<file path="src/rtl/adc_scan_scheduler_if.sv">
// ADC pin bus and UART request handshake seen by adc_scan_scheduler.
// master = scheduler side, slave = board pins / UART side.
interface adc_scan_scheduler_if;
   logic       adc_clock;
   logic       ale;
   logic       start;
   logic       oe;
   logic [2:0] address;
   logic       eoc;
   logic [7:0] adc_data;
   logic [7:0] tx_data;
   logic       tx_send;
   logic       tx_ready;

   modport master (
      output adc_clock, ale, start, oe, address, tx_data, tx_send,
      input  eoc, adc_data, tx_ready
   );

   modport slave (
      input  adc_clock, ale, start, oe, address, tx_data, tx_send,
      output eoc, adc_data, tx_ready
   );
endinterface

</file>
<file path="src/rtl/adc_scan_scheduler.sv">
// Round-robin ADC0808/0809 scan scheduler feeding a level-handshake UART transmitter.
// Optional macro CHANNEL_TAG_EN: send a tag byte {4'hA,1'b0,address} ahead of each sample.
module adc_scan_scheduler #(
   parameter int ADC_CLK_DIV  = 50,
   parameter int SETUP_CYCLES = 4,
   parameter int START_CYCLES = 8,
   parameter int OE_CYCLES    = 4,
   parameter int EOC_TIMEOUT  = 20000
) (
   input  logic                        clock,
   input  logic                        reset,
   input  logic                        scan_enable,
   input  logic [7:0]                  channel_mask,
   adc_scan_scheduler_if.master        bus,
   output logic                        busy,
   output logic                        sample_valid,
   output logic [2:0]                  sample_channel,
   output logic                        timeout_err
);

   localparam logic [3:0] IDLE    = 4'd0;
   localparam logic [3:0] SELECT  = 4'd1;
   localparam logic [3:0] ADDR    = 4'd2;
   localparam logic [3:0] START_P = 4'd3;
   localparam logic [3:0] WAIT_LO = 4'd4;
   localparam logic [3:0] WAIT_HI = 4'd5;
   localparam logic [3:0] READ    = 4'd6;
   localparam logic [3:0] TX_REQ  = 4'd7;
   localparam logic [3:0] TX_ACC  = 4'd8;
   localparam logic [3:0] TX_DONE = 4'd9;

   localparam int         DIV_W      = $clog2(ADC_CLK_DIV + 1);
   localparam logic [19:0] SETUP_LAST = 20'(SETUP_CYCLES - 1);
   localparam logic [19:0] START_LAST = 20'(START_CYCLES - 1);
   localparam logic [19:0] OE_LAST    = 20'(OE_CYCLES - 1);
   localparam logic [19:0] TMO_LAST   = 20'(EOC_TIMEOUT - 1);

   logic [3:0]       state;
   logic [19:0]      cnt;
   logic [2:0]       last_ch;
   logic [2:0]       next_ch;
   logic [2:0]       cand;
   logic             found;
   logic [DIV_W-1:0] div_cnt;
   logic             eoc_p0;
   logic             eoc_p1;
`ifdef CHANNEL_TAG_EN
   logic [7:0]       data_buf;
   logic             tag_phase;
`endif

   assign busy = (state != IDLE);

   // Free-running ADC conversion clock, independent of the scan state
   always_ff @(posedge clock) begin
      if (reset) begin
         div_cnt       <= '0;
         bus.adc_clock <= 1'b0;
      end else if (div_cnt == DIV_W'(ADC_CLK_DIV - 1)) begin
         div_cnt       <= '0;
         bus.adc_clock <= ~bus.adc_clock;
      end else begin
         div_cnt <= div_cnt + 1'b1;
      end
   end

   // eoc synchronizer stage p0 -> p1
   always_ff @(posedge clock) begin
      if (reset) begin
         eoc_p0 <= 1'b0;
         eoc_p1 <= 1'b0;
      end else begin
         eoc_p0 <= bus.eoc;
         eoc_p1 <= eoc_p0;
      end
   end

   // Next enabled channel strictly after last_ch; i == 8 lets a lone channel reselect itself
   always_comb begin
      next_ch = last_ch;
      found   = 1'b0;
      cand    = last_ch;
      for (int i = 1; i <= 8; i++) begin
         cand = last_ch + 3'(i);
         if (!found && channel_mask[cand]) begin
            next_ch = cand;
            found   = 1'b1;
         end
      end
   end

   always_ff @(posedge clock) begin
      if (reset) begin
         state          <= IDLE;
         cnt            <= '0;
         last_ch        <= 3'd7;
         bus.ale        <= 1'b0;
         bus.start      <= 1'b0;
         bus.oe         <= 1'b0;
         bus.address    <= 3'd0;
         bus.tx_data    <= 8'd0;
         bus.tx_send    <= 1'b0;
         sample_valid   <= 1'b0;
         sample_channel <= 3'd0;
         timeout_err    <= 1'b0;
`ifdef CHANNEL_TAG_EN
         data_buf       <= 8'd0;
         tag_phase      <= 1'b0;
`endif
      end else begin
         sample_valid <= 1'b0;
         timeout_err  <= 1'b0;
         case (state)
            IDLE: begin
               if (scan_enable && (channel_mask != 8'd0)) state <= SELECT;
            end
            SELECT: begin
               if (!scan_enable || (channel_mask == 8'd0)) begin
                  state <= IDLE;
               end else begin
                  bus.address <= next_ch;
                  bus.ale     <= 1'b1;
                  cnt         <= '0;
                  state       <= ADDR;
               end
            end
            ADDR: begin
               if (cnt == SETUP_LAST) begin
                  cnt       <= '0;
                  bus.start <= 1'b1;
                  state     <= START_P;
               end else begin
                  cnt <= cnt + 1'b1;
               end
            end
            START_P: begin
               if (cnt == START_LAST) begin
                  cnt       <= '0;
                  bus.ale   <= 1'b0;
                  bus.start <= 1'b0;
                  state     <= WAIT_LO;
               end else begin
                  cnt <= cnt + 1'b1;
               end
            end
            // Timeout wins over a same-cycle eoc edge so the pulse time is exact
            WAIT_LO, WAIT_HI: begin
               if (cnt == TMO_LAST) begin
                  timeout_err <= 1'b1;
                  last_ch     <= bus.address;
                  state       <= SELECT;
               end else if (state == WAIT_LO) begin
                  cnt <= cnt + 1'b1;
                  if (!eoc_p1) state <= WAIT_HI;
               end else if (eoc_p1) begin
                  cnt    <= '0;
                  bus.oe <= 1'b1;
                  state  <= READ;
               end else begin
                  cnt <= cnt + 1'b1;
               end
            end
            READ: begin
               if (cnt == OE_LAST) begin
                  bus.oe         <= 1'b0;
                  sample_valid   <= 1'b1;
                  sample_channel <= bus.address;
`ifdef CHANNEL_TAG_EN
                  data_buf       <= bus.adc_data;
                  bus.tx_data    <= {4'hA, 1'b0, bus.address};
                  tag_phase      <= 1'b1;
`else
                  bus.tx_data    <= bus.adc_data;
`endif
                  state          <= TX_REQ;
               end else begin
                  cnt <= cnt + 1'b1;
               end
            end
            TX_REQ: begin
               if (bus.tx_ready) begin
                  bus.tx_send <= 1'b1;
                  state       <= TX_ACC;
               end
            end
            TX_ACC: begin
               if (!bus.tx_ready) begin
                  bus.tx_send <= 1'b0;
                  state       <= TX_DONE;
               end
            end
            TX_DONE: begin
               if (bus.tx_ready) begin
`ifdef CHANNEL_TAG_EN
                  if (tag_phase) begin
                     tag_phase   <= 1'b0;
                     bus.tx_data <= data_buf;
                     state       <= TX_REQ;
                  end else begin
                     last_ch <= bus.address;
                     state   <= SELECT;
                  end
`else
                  last_ch <= bus.address;
                  state   <= SELECT;
`endif
               end
            end
            default: state <= IDLE;
         endcase
      end
   end

endmodule

</file>
<file path="src/flat_wrapper.sv">
// flat-port wrapper written by rule: the top's interface ports become plain ports
module adc_scan_scheduler_flat 
#(
   parameter int ADC_CLK_DIV  = 50,
   parameter int SETUP_CYCLES = 4,
   parameter int START_CYCLES = 8,
   parameter int OE_CYCLES    = 4,
   parameter int EOC_TIMEOUT  = 20000
)
  (clock, reset, scan_enable, channel_mask, busy, sample_valid, sample_channel, timeout_err, bus_adc_clock, bus_ale, bus_start, bus_oe, bus_address, bus_tx_data, bus_tx_send, bus_eoc, bus_adc_data, bus_tx_ready);
  adc_scan_scheduler_if bus_i ();
  input  logic clock;
  input  logic reset;
  input  logic scan_enable;
  input  logic [7:0] channel_mask;
  output logic busy;
  output logic sample_valid;
  output logic [2:0] sample_channel;
  output logic timeout_err;
  output wire logic [$bits(bus_i.adc_clock)-1:0] bus_adc_clock;
  output wire logic [$bits(bus_i.ale)-1:0] bus_ale;
  output wire logic [$bits(bus_i.start)-1:0] bus_start;
  output wire logic [$bits(bus_i.oe)-1:0] bus_oe;
  output wire logic [$bits(bus_i.address)-1:0] bus_address;
  output wire logic [$bits(bus_i.tx_data)-1:0] bus_tx_data;
  output wire logic [$bits(bus_i.tx_send)-1:0] bus_tx_send;
  input wire logic [$bits(bus_i.eoc)-1:0] bus_eoc;
  input wire logic [$bits(bus_i.adc_data)-1:0] bus_adc_data;
  input wire logic [$bits(bus_i.tx_ready)-1:0] bus_tx_ready;
  assign bus_adc_clock = bus_i.adc_clock;
  assign bus_ale = bus_i.ale;
  assign bus_start = bus_i.start;
  assign bus_oe = bus_i.oe;
  assign bus_address = bus_i.address;
  assign bus_tx_data = bus_i.tx_data;
  assign bus_tx_send = bus_i.tx_send;
  assign bus_i.eoc = bus_eoc;
  assign bus_i.adc_data = bus_adc_data;
  assign bus_i.tx_ready = bus_tx_ready;
  adc_scan_scheduler #(.ADC_CLK_DIV(ADC_CLK_DIV), .SETUP_CYCLES(SETUP_CYCLES), .START_CYCLES(START_CYCLES), .OE_CYCLES(OE_CYCLES), .EOC_TIMEOUT(EOC_TIMEOUT)) u_core (.clock(clock), .reset(reset), .scan_enable(scan_enable), .channel_mask(channel_mask), .bus(bus_i), .busy(busy), .sample_valid(sample_valid), .sample_channel(sample_channel), .timeout_err(timeout_err));
endmodule
</file>
<file path="config.mk">
export PLATFORM = asap7
export DESIGN_NAME = adc_scan_scheduler_flat
export DESIGN_NICKNAME = d
export VERILOG_FILES = /design/src/rtl/adc_scan_scheduler_if.sv /design/src/rtl/adc_scan_scheduler.sv /design/src/flat_wrapper.sv
export SDC_FILE = /design/constraint.sdc
export NUM_CORES = 1
export LEC_CHECK = 0
export BUFFER_PORTS_ARGS = -buffer_cell BUFx4_ASAP7_75t_R
export CAP_MARGIN = 20
export CORE_MARGIN = 1.5
export CORE_UTILIZATION = 26
export CORNER = BC
export DETAILED_ROUTE_END_ITERATION = 8
export PLACE_DENSITY_LB_ADDON = 0.05
export SKIP_LAST_GASP = 1
export SLEW_MARGIN = 30
export SYNTH_ARGS = -nofsm -noshare
export SYNTH_HDL_FRONTEND = slang
export SYNTH_SLANG_ARGS = --single-unit
</file>
<file path="constraint.sdc">
# times in ps, capacitances in fF
create_clock -name clock -period 275 [get_ports clock]
set_input_delay 27.5 -clock clock [delete_from_list [all_inputs] [get_ports clock]]
set_output_delay 27.5 -clock clock [all_outputs]
set_load 1 [all_outputs]
</file>
# After elaboration in Yosys (flattened, before gate mapping)
# Index checks and enable logic that the tools add are counted.
classes:
  mux: 70
  n_bitwise: 4
  order_cmp: 8
  addsub: 9
  reduce_logical: 40
  n_eq_ne: 28
ops:
  columns: ["operator", "n"]
  rows:
  - ["2-to-1 mux 20 bit", 7]
  - ["case mux 20 bit (5 select lines)", 1]
  - ["2-to-1 mux 4 bit", 11]
  - ["case mux 4 bit (9 select lines)", 1]
  - ["< comparator 3 x 4 -> 1 bit, second input constant", 8]
  - ["2-to-1 mux 3 bit", 10]
  - ["2-to-1 mux 1 bit", 26]
  - ["binary-select mux 1 bit (select 3 bit)", 8]
  - ["adder 20 x 1 -> 20 bit, second input constant", 1]
  - ["== test 20 x 15 -> 1 bit, second input constant", 1]
  - ["== test 20 x 2 -> 1 bit, second input constant", 1]
  - ["== test 20 x 3 -> 1 bit, second input constant", 1]
  - ["== test 4 x 3 -> 1 bit, second input constant", 4]
  - ["!= test 2 bit, second input constant", 7]
  - ["adder 3 bit, second input constant", 4]
  - ["!= test 2 x 1 -> 1 bit, second input constant", 6]
  - ["AND reduction 3 bit", 4]
  - ["nonzero test 2 bit", 5]
  - ["AND reduction 9 bit", 1]
  - ["== test 4 x 2 -> 1 bit, second input constant", 2]
  - ["== test 4 bit, second input constant", 2]
  - ["logical AND 1 bit", 8]
  - ["zero test 1 bit", 8]
  - ["zero test 8 bit", 1]
  - ["other kinds (20)", 31]
totals:
  ff_bits: 56
  in_bits: 21

# Logic depth before layout (Yosys ltp)
# Gate-level depths: netlist of the first run.
depth:
  word_depth: 25
  depth_mapped: 10
  ltp_nobuf: 8

# Worst setup path before layout of the first run
# OpenSTA, ideal clock, no wires.
synth_timing:
  kind: "reg-to-reg"
  from: "register u_core.cnt[3]"
  to: "register u_core.cnt[18]"
  t_arrival_ps: 269.1
  slack_ps: -9.0
  setup_ps: 14.9
  path_buffers: 0
  path_stages_with_launch: 9
  cell_sequence: "DFFHQNx1 OR5x1 OR4x1 OR3x1 OR3x2 OR4x2 NOR2x2 XNOR2x1 AND2x4"
synth_via:
  elab_chain_cells: 5
  word_cells_on_any_way: 14
synth_lines:
  columns: ["item", "line", "text"]
  rows:
  - ["start: declaration", "adc_scan_scheduler.sv:39", "logic [19:0] cnt;"]
  - ["start signal: assignment", "adc_scan_scheduler.sv:133", "cnt <= cnt + 1'b1;"]
  - ["start signal: assignment", "adc_scan_scheduler.sv:143", "cnt <= cnt + 1'b1;"]
  - ["start signal: assignment", "adc_scan_scheduler.sv:153", "cnt <= cnt + 1'b1;"]
  - ["adder 20 x 1 -> 20 bit", null, null]
  - ["2-to-1 mux 20 bit", "adc_scan_scheduler.sv:155", "end else if (eoc_p1) begin"]
  - ["2-to-1 mux 20 bit", "adc_scan_scheduler.sv:152", "end else if (state == WAIT_LO) begin"]
  - ["2-to-1 mux 20 bit", "adc_scan_scheduler.sv:148", "if (cnt == TMO_LAST) begin"]
  - ["case mux 20 bit (5 select lines)", "adc_scan_scheduler.sv:113", "case (state)"]
# Parallel ways exist; a longest one is shown, timed or not. The select of a mux whose other input is x is not followed.
# A chain may end at the register's enable or synchronous reset.

# Final worst setup path of the first run
layout_timing:
  from: "register u_core.cnt[8]"
  to: "register u_core.cnt[3]"
layout_via:
  elab_chain_cells: 3
  word_cells_on_any_way: 9
layout_lines:
  columns: ["item", "line", "text"]
  rows:
  - ["== test 20 x 3 -> 1 bit, or another cell as far along", "adc_scan_scheduler.sv:137", "if (cnt == START_LAST) begin"]
  - ["2-to-1 mux 20 bit, or another cell as far along", "adc_scan_scheduler.sv:137", null]
  - ["case mux 20 bit (5 select lines) / AND reduction 4 bit (equally long branches)", null, null]
# Parallel ways exist; a longest one is shown, timed or not.

==> results of run 1 <==
## how the worst min path moves through the flow
stage,endpoint,slack [ps],depth (start not counted)
floorplan,u_core.eoc_p0$_SDFF_PP0_,30,1
global placement,u_core.eoc_p1$_SDFF_PP0_,33,1
detailed placement,u_core.eoc_p1$_SDFF_PP0_,33,1
CTS,u_core.bus.ale$_SDFFE_PP0P_,0.8,2
global route,u_core.bus.tx_data[4]$_SDFFE_PP0P_,0.8,2
finish,u_core.bus.ale$_SDFFE_PP0P_,2,2
## repair_timing
action,CTS,global route
hold endpoints to repair,1,0
hold buffers,1,0
resized for setup,0,2
setup endpoints to repair,0,2
setup buffers,0,0
## placed cells by master, fill, tap and decap left out, drive strengths merged
cell type	n
OA21	6
OR3	32
NOR3	4
XNOR2	10
AO32	2
OAI21	15
OR4	14
AO221	1
AND4	15
AND3	25
AO222	1
NAND2	36
INV	50
OR5	4
AOI211	6
OA211	36
AO21	16
AND2	19
BUF	92
OR2	18
AOI21	5
AND5	7
XOR2	10
AO31	2
AOI221	1
DFFHQN	56
NOR2	10
## registers in the layout, summed over array words and instances, names as in the netlist, 3 cells and up
name,flops
u_core.last_ch,3
u_core.cnt,20
u_core.state,4
u_core.sample_channel,3
u_core.bus.tx_data,8
u_core.div_cnt,6
u_core.bus.address,3
## cell families (layout without fill, tap and decap cells)
| logic type | after synthesis | after routing |
|---|---|---|
| compound gates | 91 | 91 |
| xor+xnor | 20 | 20 |
| buf+inv | 72 | 142 |
| flops | 56 | 56 |
| simple gates | 184 | 184 |
## routing by layer
metal	up-vias	track usage	wire length, um
M5	0	0.0128	25
M3	118	0.0949	571
M4	24	0.0147	63
M6	0	0	0
M2	2073	0.114	521
M7	-	0	0
M1	1630	-	-
## area by class of cell
cell class | count | share of cell area
Tap cell | 102 | 0.0476
Clock inverter | 1 | 0.00117
Multi-Input combinational cell | 295 | 0.504
Sequential cell | 56 | 0.261
Inverter | 49 | 0.0345
Clock buffer | 7 | 0.0189
Timing Repair Buffer | 85 | 0.132
## power by group
group | internal (W) | switching, W | leakage, nW
Combinational | 0.000183 | 0.000192 | 33.7
Clock | 0.000119 | 0.000110 | 1.11
Sequential | 0.000339 | 0.0000239 | 9.12
Total | 0.000641 | 0.000326 | 44.0
## through the flow
stage                util  setup TNS, ps  setup WS [ps]
floorplan               -          -15.8          -8.85
global placement    0.315              0           5.50
global route        0.322              0          0.880
detailed placement  0.315              0           4.04
CTS                 0.322              0           6.14
finish              0.322              0           4.24
==> results_dict.tcl, run 1 <==
set metrics [dict create \
    status "finished, final reports clean" \
    chipWidth_um 17.1 \
    cp_max_fo 14 \
    hold_ws_ps 2.33 \
    synth_area_um2 51.8 \
    synth_area_per_cell_um2 0.122 \
    vias 3845 \
    hp-class "primary input to register" \
    r2r_start "u_core.cnt[8]$_SDFFE_PP0P_" \
    hold_start "reset" \
    crit_slowest_cell "DFFHQNx1" \
    cap_violations 0 \
    required_ps 315 \
    min_period_over_period 0.985 \
    postPlaceCellArea_um2 61.2 \
    synth.distinct_cells 35 \
    netlist_top_cells_area "DFFHQNx1 (32%), OA211x2 (8.1%), NAND2x1 (6.1%)" \
    grt_max_degree 34 \
    num_rows 51 \
    detail_route.wl_per_cell_um 1.99 \
    wl_um 1180 \
    layout-drive-gt1-share 0.412 \
    synth_fa_ha_area_frac 0 \
    yosysWarningCount 1 \
    die_area_um2 293 \
    worstPathArrival_ps 311 \
    cpPeakStageDelay_ps 54 \
    cts.sinks 56 \
    rsz0062_at_grt "false" \
    clk_latency_ps 47 \
    critPathKind "register to register" \
    skew_ps 4.14 \
    syn_inst 423 \
    diodes 0 \
    reg2reg_to "u_core.cnt[3]$_SDFFE_PP0P_" \
    synth_flop_cell "DFFHQNx1" \
    worst_pin_slew_ps 62.5 \
    synth_seq_area_share 0.315 \
    synth_compound_area_frac 0.209 \
    overflow 0 \
    multi_input_area_um2 31.5 \
    setup_viol 0 \
    yosys.area.top_type "DFFHQNx1" \
    cts_root_buf "BUFx4" \
    regArea_um2 16.3 \
    vias_per_cell 6.46 \
    dr.pass1.iters 3 \
    fin_nets 513 \
    drt_iter0_drc 98 \
    max_freq_mhz 3690 \
    p_leak_nw 44.0 \
    design.core.area_um2 194 \
    clock_path_buffers 2 \
    io_buffers 42 \
    synth-xor-area-share 0.0622 \
    die_h_um 17.1 \
    place_inst 586 \
    synthSimpleGateAreaFrac 0.337 \
    synth_comb_area_leader "simple AND/OR/NAND/NOR gates" \
    worstRegToRegCells 9 \
    antenna_left 0 \
    syn2layout_area_growth_pct 20.8 \
    grt_pass1_vias 3634 \
    regToRegSetupSlack_ps 4 \
    final_cells 595 \
    endpoint_kind "register" \
    path_depth 9 \
    routabilityCongestion 0.523 \
    syn-num-nets 444 \
    cp.buffers_inverters 1 \
    crit_family "simple AND/OR/NAND/NOR gates" \
    peakVddDrop_mv 4.40 \
    track_usage 0.0487 \
    ys_seq_elements 56 \
    powerDensity_nw_per_um2 15500 \
    synth_common_cells "DFFHQNx1 (56), INVx1 (49), NAND2x1 (36), OA211x2 (36), OR3x1 (30)" \
    worst_setup_path_start_kind "register" \
    grt_pass1_wl_um 1870 \
    period_minus_slack_ps 271 \
    synth-async-reset-ratio 0 \
    drc 0 \
    path_clk_slew_ps 25 \
    p_total_w 0.000966 \
    fillers 916 \
    cts_max_level 2 \
    hold_viol 0 \
    fin_area_um2 62.5 \
    start_util 0.267 \
    cts_made_buffers 5 \
    io_pins 43 \
    hpwl_um 910 \
    synth.most_common_cell "DFFHQNx1" \
    cp-startpoint "u_core.cnt[8]$_SDFFE_PP0P_" \
    tritoncts "built" \
    netlist.area_leader.share 0.315 \
    cp-endpoint "u_core.cnt[3]$_SDFFE_PP0P_" \
    max_slew_margin 0.805 \
    report.final.slew_viol_count 0 \
    cp_cell_sequence "AND4x1, AND5x1, AND3x2, OR4x1, BUFx6f, OR3x1, OR2x2, XOR2x2, AND2x2" \
]
Note: power is estimated with default switching activity, not from simulation.
==> run 2, diff against run 1 <==
- PLACE_DENSITY_LB_ADDON: 0.05 -> 0.3
- clock period: 275 -> 330 ps (I/O delays scaled with it)
==> run 2 against run 1 <==
  * Combinational power fell by 26%
  * Via count fell by 1.3%
  * Total power fell by 27%
  * Flip-flop and latch count did not move
  * Largest power group is now registers
  * Highest routed layer unchanged
==> results_dict.tcl, run 2 (synthesis gave the netlist of run 1 again) <==
set metrics [dict create \
    cap_violations 0 \
    powerDensity_nw_per_um2 12000 \
    wl_um 1040 \
    rsz0062_at_grt "false" \
    design.core.area_um2 194 \
    holdBufCountCts 0 \
    required_ps 368 \
    hold_start "bus_eoc" \
    track_usage 0.0424 \
    drc 0 \
    final.setup.tns_ps 0 \
    setup_slack_ps 34.0 \
    final_common_cell "DFFHQNx1" \
    endpoint_kind "register" \
    clk_latency_ps 45 \
    dr_wl_m3_um 464 \
    grt_max_degree 34 \
    regMostFlops "u_core.cnt" \
    hp-class "primary input to register" \
    worstRegToRegCells 8 \
    cts_root_buf "BUFx4" \
    layout-drive-gt1-share 0.365 \
    hold_viol 0 \
    vias 3796 \
    worstPathArrival_ps 334 \
    grt_pass1_wl_um 1690 \
    fin_nets 483 \
    clock_path_buffers 2 \
    routabilityCongestion 0.513 \
    fin_util 0.305 \
    critPathKind "register to register" \
    r2r_start "u_core.cnt[3]$_SDFFE_PP0P_" \
    skew_ps 3.46 \
    min_period_over_period 0.897 \
    tritoncts "built" \
    status "finished, final reports clean" \
    largest_reg_flops 20 \
    post-cts-setup-buffer-count 0 \
    reg2reg_to "u_core.cnt[18]$_SDFFE_PP0P_" \
    report.final.slew_viol_count 0 \
    wl_m4_um 55 \
    io_pins 43 \
    reg_top3 "u_core.cnt: 20 flops, u_core.bus.tx_data: 8 flops, u_core.div_cnt: 6 flops" \
    dp_slack_ps 34.4 \
    max_slew_margin 0.769 \
    cts_made_buffers 5 \
    worst_pin_slew_ps 74.0 \
    drt_iter0_drc 108 \
    cts.sinks 56 \
    cts_resized 0 \
    cp_max_fo 5 \
    hold_depth 2 \
    io_buffers 42 \
    regToRegSetupSlack_ps 34 \
    antenna_left 0 \
    detail_route.wl_per_cell_um 1.85 \
    grt_pass1_vias 3431 \
    path_clk_slew_ps 24 \
    cts_max_level 2 \
    dr.pass1.iters 2 \
    vias_per_cell 6.72 \
    diodes 0 \
    wl_m2_um 495 \
    syn2layout_area_growth_pct 14.2 \
    p_leak_nw 39.1 \
    die_area_um2 293 \
    max_freq_mhz 3380 \
    start_util 0.267 \
    period_minus_slack_ps 296 \
    setup_viol 0 \
    peakVddDrop_mv 3.55 \
    worstHoldEndpoint "u_core.eoc_p0$_SDFF_PP0_" \
    worst_setup_path_start_kind "register" \
    die_h_um 17.1 \
    num_rows 51 \
    hpwl_um 803 \
    chipWidth_um 17.1 \
    overflow 0 \
    final_cell_mix "DFFHQNx1 (56), INVx1 (49), BUFx4 (47)" \
]
==> run 2: cell types whose count changed in the layout (fill, tap and decap cells not counted), sizes merged <==
cell / change
BUF: -30
==> run 2: critical path, stage by stage, from the launching register on <==
cell	delay, ps
DFFHQNx1	51
OR5x1	49
OR4x1	41
OR3x1	32
OR3x2	32
OR4x2	39
NOR2x2	10
XNOR2x1	17
AND2x4	16
==> run 2: layer usage <==
| layer | GRT usage | part of all wire | vias to the layer above |
|---|---|---|---|
| M4 | 0.00958 | 0.053 | 23 |
| M1 | - | - | 1570 |
| M5 | 0.0116 | 0.026 | 0 |
| M7 | 0 | 0 | - |
| M6 | 0 | 0 | 0 |
| M2 | 0.110 | 0.47 | 2062 |
| M3 | 0.0754 | 0.44 | 141 |
==> run 2: worst max-delay path by stage <==
stage | from | to | slack [ps]
floorplan | u_core.cnt[3]$_SDFFE_PP0P_ | u_core.cnt[18]$_SDFFE_PP0P_ | 46
global placement | u_core.cnt[3]$_SDFFE_PP0P_ | u_core.cnt[18]$_SDFFE_PP0P_ | 36
detailed placement | u_core.cnt[3]$_SDFFE_PP0P_ | u_core.cnt[18]$_SDFFE_PP0P_ | 34
CTS | u_core.cnt[3]$_SDFFE_PP0P_ | u_core.cnt[18]$_SDFFE_PP0P_ | 37
global route | u_core.cnt[3]$_SDFFE_PP0P_ | u_core.cnt[18]$_SDFFE_PP0P_ | 29
finish | u_core.cnt[3]$_SDFFE_PP0P_ | u_core.cnt[18]$_SDFFE_PP0P_ | 34
==> run 2: final cells by class <==
| type | count | area [um^2] |
|---|---|---|
| fillers | 880 | 135 |
| multi-input cells | 295 | 31.5 |
| flip-flops and latches | 56 | 16.3 |
| repair buffers | 55 | 5.42 |
| well taps | 102 | 2.97 |
| inverters | 49 | 2.14 |
| clock buffers | 7 | 0.656 |
| clock inverters | 1 | 0.102 |
==> run 2: metrics by stage <==
stage	std cells	hold slack, ps	power, W	instance area, um^2
after CTS	565	3.45	0.000714	59.1
after global placement	557	33.6	0.000591	58.4
after floorplan	423	32.8	0.000547	51.8
final	565	4.27	0.000709	59.1
after detailed placement	557	33.7	0.000591	58.4
after global routing	565	2.87	0.000735	59.1
==> run 2: power breakdown <==
group / internal [W] / switching (W) / leakage [nW]
sequential: 0.000282 / 0.0000212 / 9.07
clock: 0.0000471 / 0.0000817 / 0.549
combinational: 0.000128 / 0.000149 / 29.5
==> run 3, diff against run 2 <==
- ABC_AREA: default -> 1
- ABC_CLOCK_PERIOD_IN_PS: default -> 330
- CORE_ASPECT_RATIO: default -> 0.9
==> run 3 against run 2 <==
  * Largest cell class unchanged
  * First-iteration DRC count shrank 0.93%
  * Critical path depth increased by 3
  * Clock power increased by 67%
  * Routed wire length increased by 20%
  * Highest routed layer unchanged
  * Cell area increased by 15%
  * Flip-flop and latch count stayed put
  * Hold slack improved by 5.1 ps
  * Worst setup slack better by 1.9 ps
  * Cell count grew 17%
  * Sequential share of layout area decreased by 3.6 points
==> results_dict.tcl, run 3 <==
set metrics [dict create \
    required_ps 365 \
    track_usage 0.0468 \
    path_clk_slew_ps 24 \
    cts_max_level 2 \
    cp_max_fo 12 \
    chipWidth_um 19.0 \
    final_cells 663 \
    yosysWarningCount 1 \
    report.final.slew_viol_count 0 \
    start_util 0.267 \
    synth.distinct_cells 33 \
    max_slew_margin 0.687 \
    vias 4279 \
    max_freq_mhz 3400 \
    synth_fa_ha_area_frac 0 \
    p_leak_nw 44.6 \
    syn2layout_area_growth_pct 13.3 \
    crit_slowest_cell "DFFHQNx1" \
    antenna_left 0 \
    netlist_top_cells_area "DFFHQNx1 (27%), NAND2x1 (8.0%), AOI21x1 (7.6%)" \
    grt_pass1_vias 4035 \
    largest_reg_flops 20 \
    final.setup.tns_ps 0 \
    vias_per_cell 6.45 \
    post-cts-setup-buffer-count 0 \
    fin_area_um2 67.9 \
    cap_violations 0 \
    reg_top3 "u_core.cnt: 20 flops, u_core.bus.tx_data: 8 flops, u_core.div_cnt: 6 flops" \
    regMostFlops "u_core.cnt" \
    drc 0 \
    fin_nets 579 \
    hp-class "primary input to register" \
    cp_cell_sequence "NOR2x1, AND2x2, NAND2x2, NOR2x2, AND3x1, NAND2x1, NOR2x1, OR3x1, INVx2, AOI21x1, NOR3x1" \
    overflow 0 \
    final_cell_mix "INVx1 (80), DFFHQNx1 (56), NAND2x1 (55)" \
    hold_ws_ps 9.35 \
    skew_ps 3.53 \
    io_pins 43 \
    synth-async-reset-ratio 0 \
    rsz0062_at_grt "false" \
    regToRegSetupSlack_ps 36 \
    num_rows 52 \
    layout-drive-gt1-share 0.286 \
    detail_route.wl_per_cell_um 1.89 \
    clk_latency_ps 47 \
    ys_seq_elements 56 \
    die_area_um2 331 \
    synth_area_um2 60.0 \
    grt_max_degree 19 \
    peakVddDrop_mv 3.19 \
    worst_pin_slew_ps 100 \
    synth_compound_area_frac 0.237 \
    dr.pass1.iters 2 \
    worst_setup_path_start_kind "register" \
    crit_top_cell "NOR2x1" \
    synth-xor-area-share 0.0455 \
    status "finished, final reports clean" \
    die_h_um 17.4 \
    cts.sinks 56 \
    wl_um 1250 \
    cp.buffers_inverters 1 \
    diodes 0 \
    synth_area_per_cell_um2 0.116 \
    synth.most_common_cell "INVx1" \
    final_common_cell "INVx1" \
    netlist.area_leader.share 0.272 \
    synth_flop_cell "DFFHQNx1" \
    syn-num-nets 537 \
    clock_path_buffers 2 \
    synth_seq_area_share 0.272 \
    setup_viol 0 \
    io_buffers 42 \
    routabilityCongestion 0.560 \
    worstPathArrival_ps 329 \
    endpoint_kind "register" \
    cts_root_buf "BUFx4" \
    design.core.area_um2 224 \
    hold_viol 0 \
    period_minus_slack_ps 294 \
    syn_inst 516 \
    crit_family "simple AND/OR/NAND/NOR gates" \
    p_total_w 0.000905 \
    powerDensity_nw_per_um2 13300 \
    cts_made_buffers 5 \
    hpwl_um 1000 \
    critPathKind "register to register" \
    drt_iter0_drc 107 \
    min_period_over_period 0.891 \
    cpPeakStageDelay_ps 51 \
    yosys.area.top_type "DFFHQNx1" \
    synth_common_cells "INVx1 (80), DFFHQNx1 (56), NAND2x1 (55)" \
    place_inst 654 \
    synthSimpleGateAreaFrac 0.352 \
    tritoncts "built" \
    postPlaceCellArea_um2 66.4 \
    grt_pass1_wl_um 2020 \
    synth_comb_area_leader "simple AND/OR/NAND/NOR gates" \
]
[run 3: where the power goes]
| part | leakage (nW) | total, W | internal [W] | switching [W] |
|---|---|---|---|---|
| clock network | 1.38 | 0.000215 | 0.000124 | 0.0000905 |
| logic | 34.1 | 0.000380 | 0.000140 | 0.000240 |
| registers | 9.07 | 0.000310 | 0.000289 | 0.0000205 |
| total | 44.6 | 0.000905 | 0.000554 | 0.000351 |
[run 3: repair_timing]
action                                 4_1_cts  5_1_grt
hold buffers                                 1        0
resized for setup                            0        0
endpoints found under the hold margin        1        0
[run 3: cell type report]
type                    instances  area [um^2]
fillers                      1009          156
inverters                      86         3.89
repair buffers                 51         5.12
clock buffers                   8         1.50
multi-input cells             358         38.1
well taps                     104         3.03
flip-flops and latches         56         16.3
[run 3: kinds of logic after synthesis]
| family | count (synthesis) |
|---|---|
| xor+xnor | 17 |
| compound gates | 131 |
| simple gates | 210 |
| buf+inv | 102 |
| flops | 56 |
[run 3: path summary, 6_finish.rpt]
check,startpoint,end,depth (start not counted)
max,u_core.cnt[0]$_SDFFE_PP0P_,u_core.cnt[3]$_SDFFE_PP0P_,11
min,reset,u_core.cnt[2]$_SDFFE_PP0P_,2
max reg2reg,u_core.cnt[0]$_SDFFE_PP0P_,u_core.cnt[3]$_SDFFE_PP0P_,11
min reg2reg,u_core.eoc_p0$_SDFF_PP0_,u_core.eoc_p1$_SDFF_PP0_,1
[run 3: worst register-to-register path: stages (launching register included)]
cell	delay, ps
DFFHQNx1	51
NOR2x1	19
AND2x2	25
NAND2x2	14
NOR2x2	13
AND3x1	16
NAND2x1	12
NOR2x1	20
OR3x1	48
INVx2	41
AOI21x1	16
NOR3x1	9
[run 3: metal layers]
layer | share of wire | wire length (um) | track usage
M5 | 0.027 | 34 | 0.0137
M3 | 0.45 | 560 | 0.0857
M2 | 0.45 | 570 | 0.116
M6 | 0 | 0 | 0
M7 | 0 | 0 | 0
M4 | 0.070 | 88 | 0.0126
[run 3: metrics by stage]
stage,setup slack [ps],util
floorplan,76.8,-
finish,35.9,0.303
global route,25.0,0.303
CTS,35.9,0.303
global placement,40.9,0.296
detailed placement,34.5,0.296
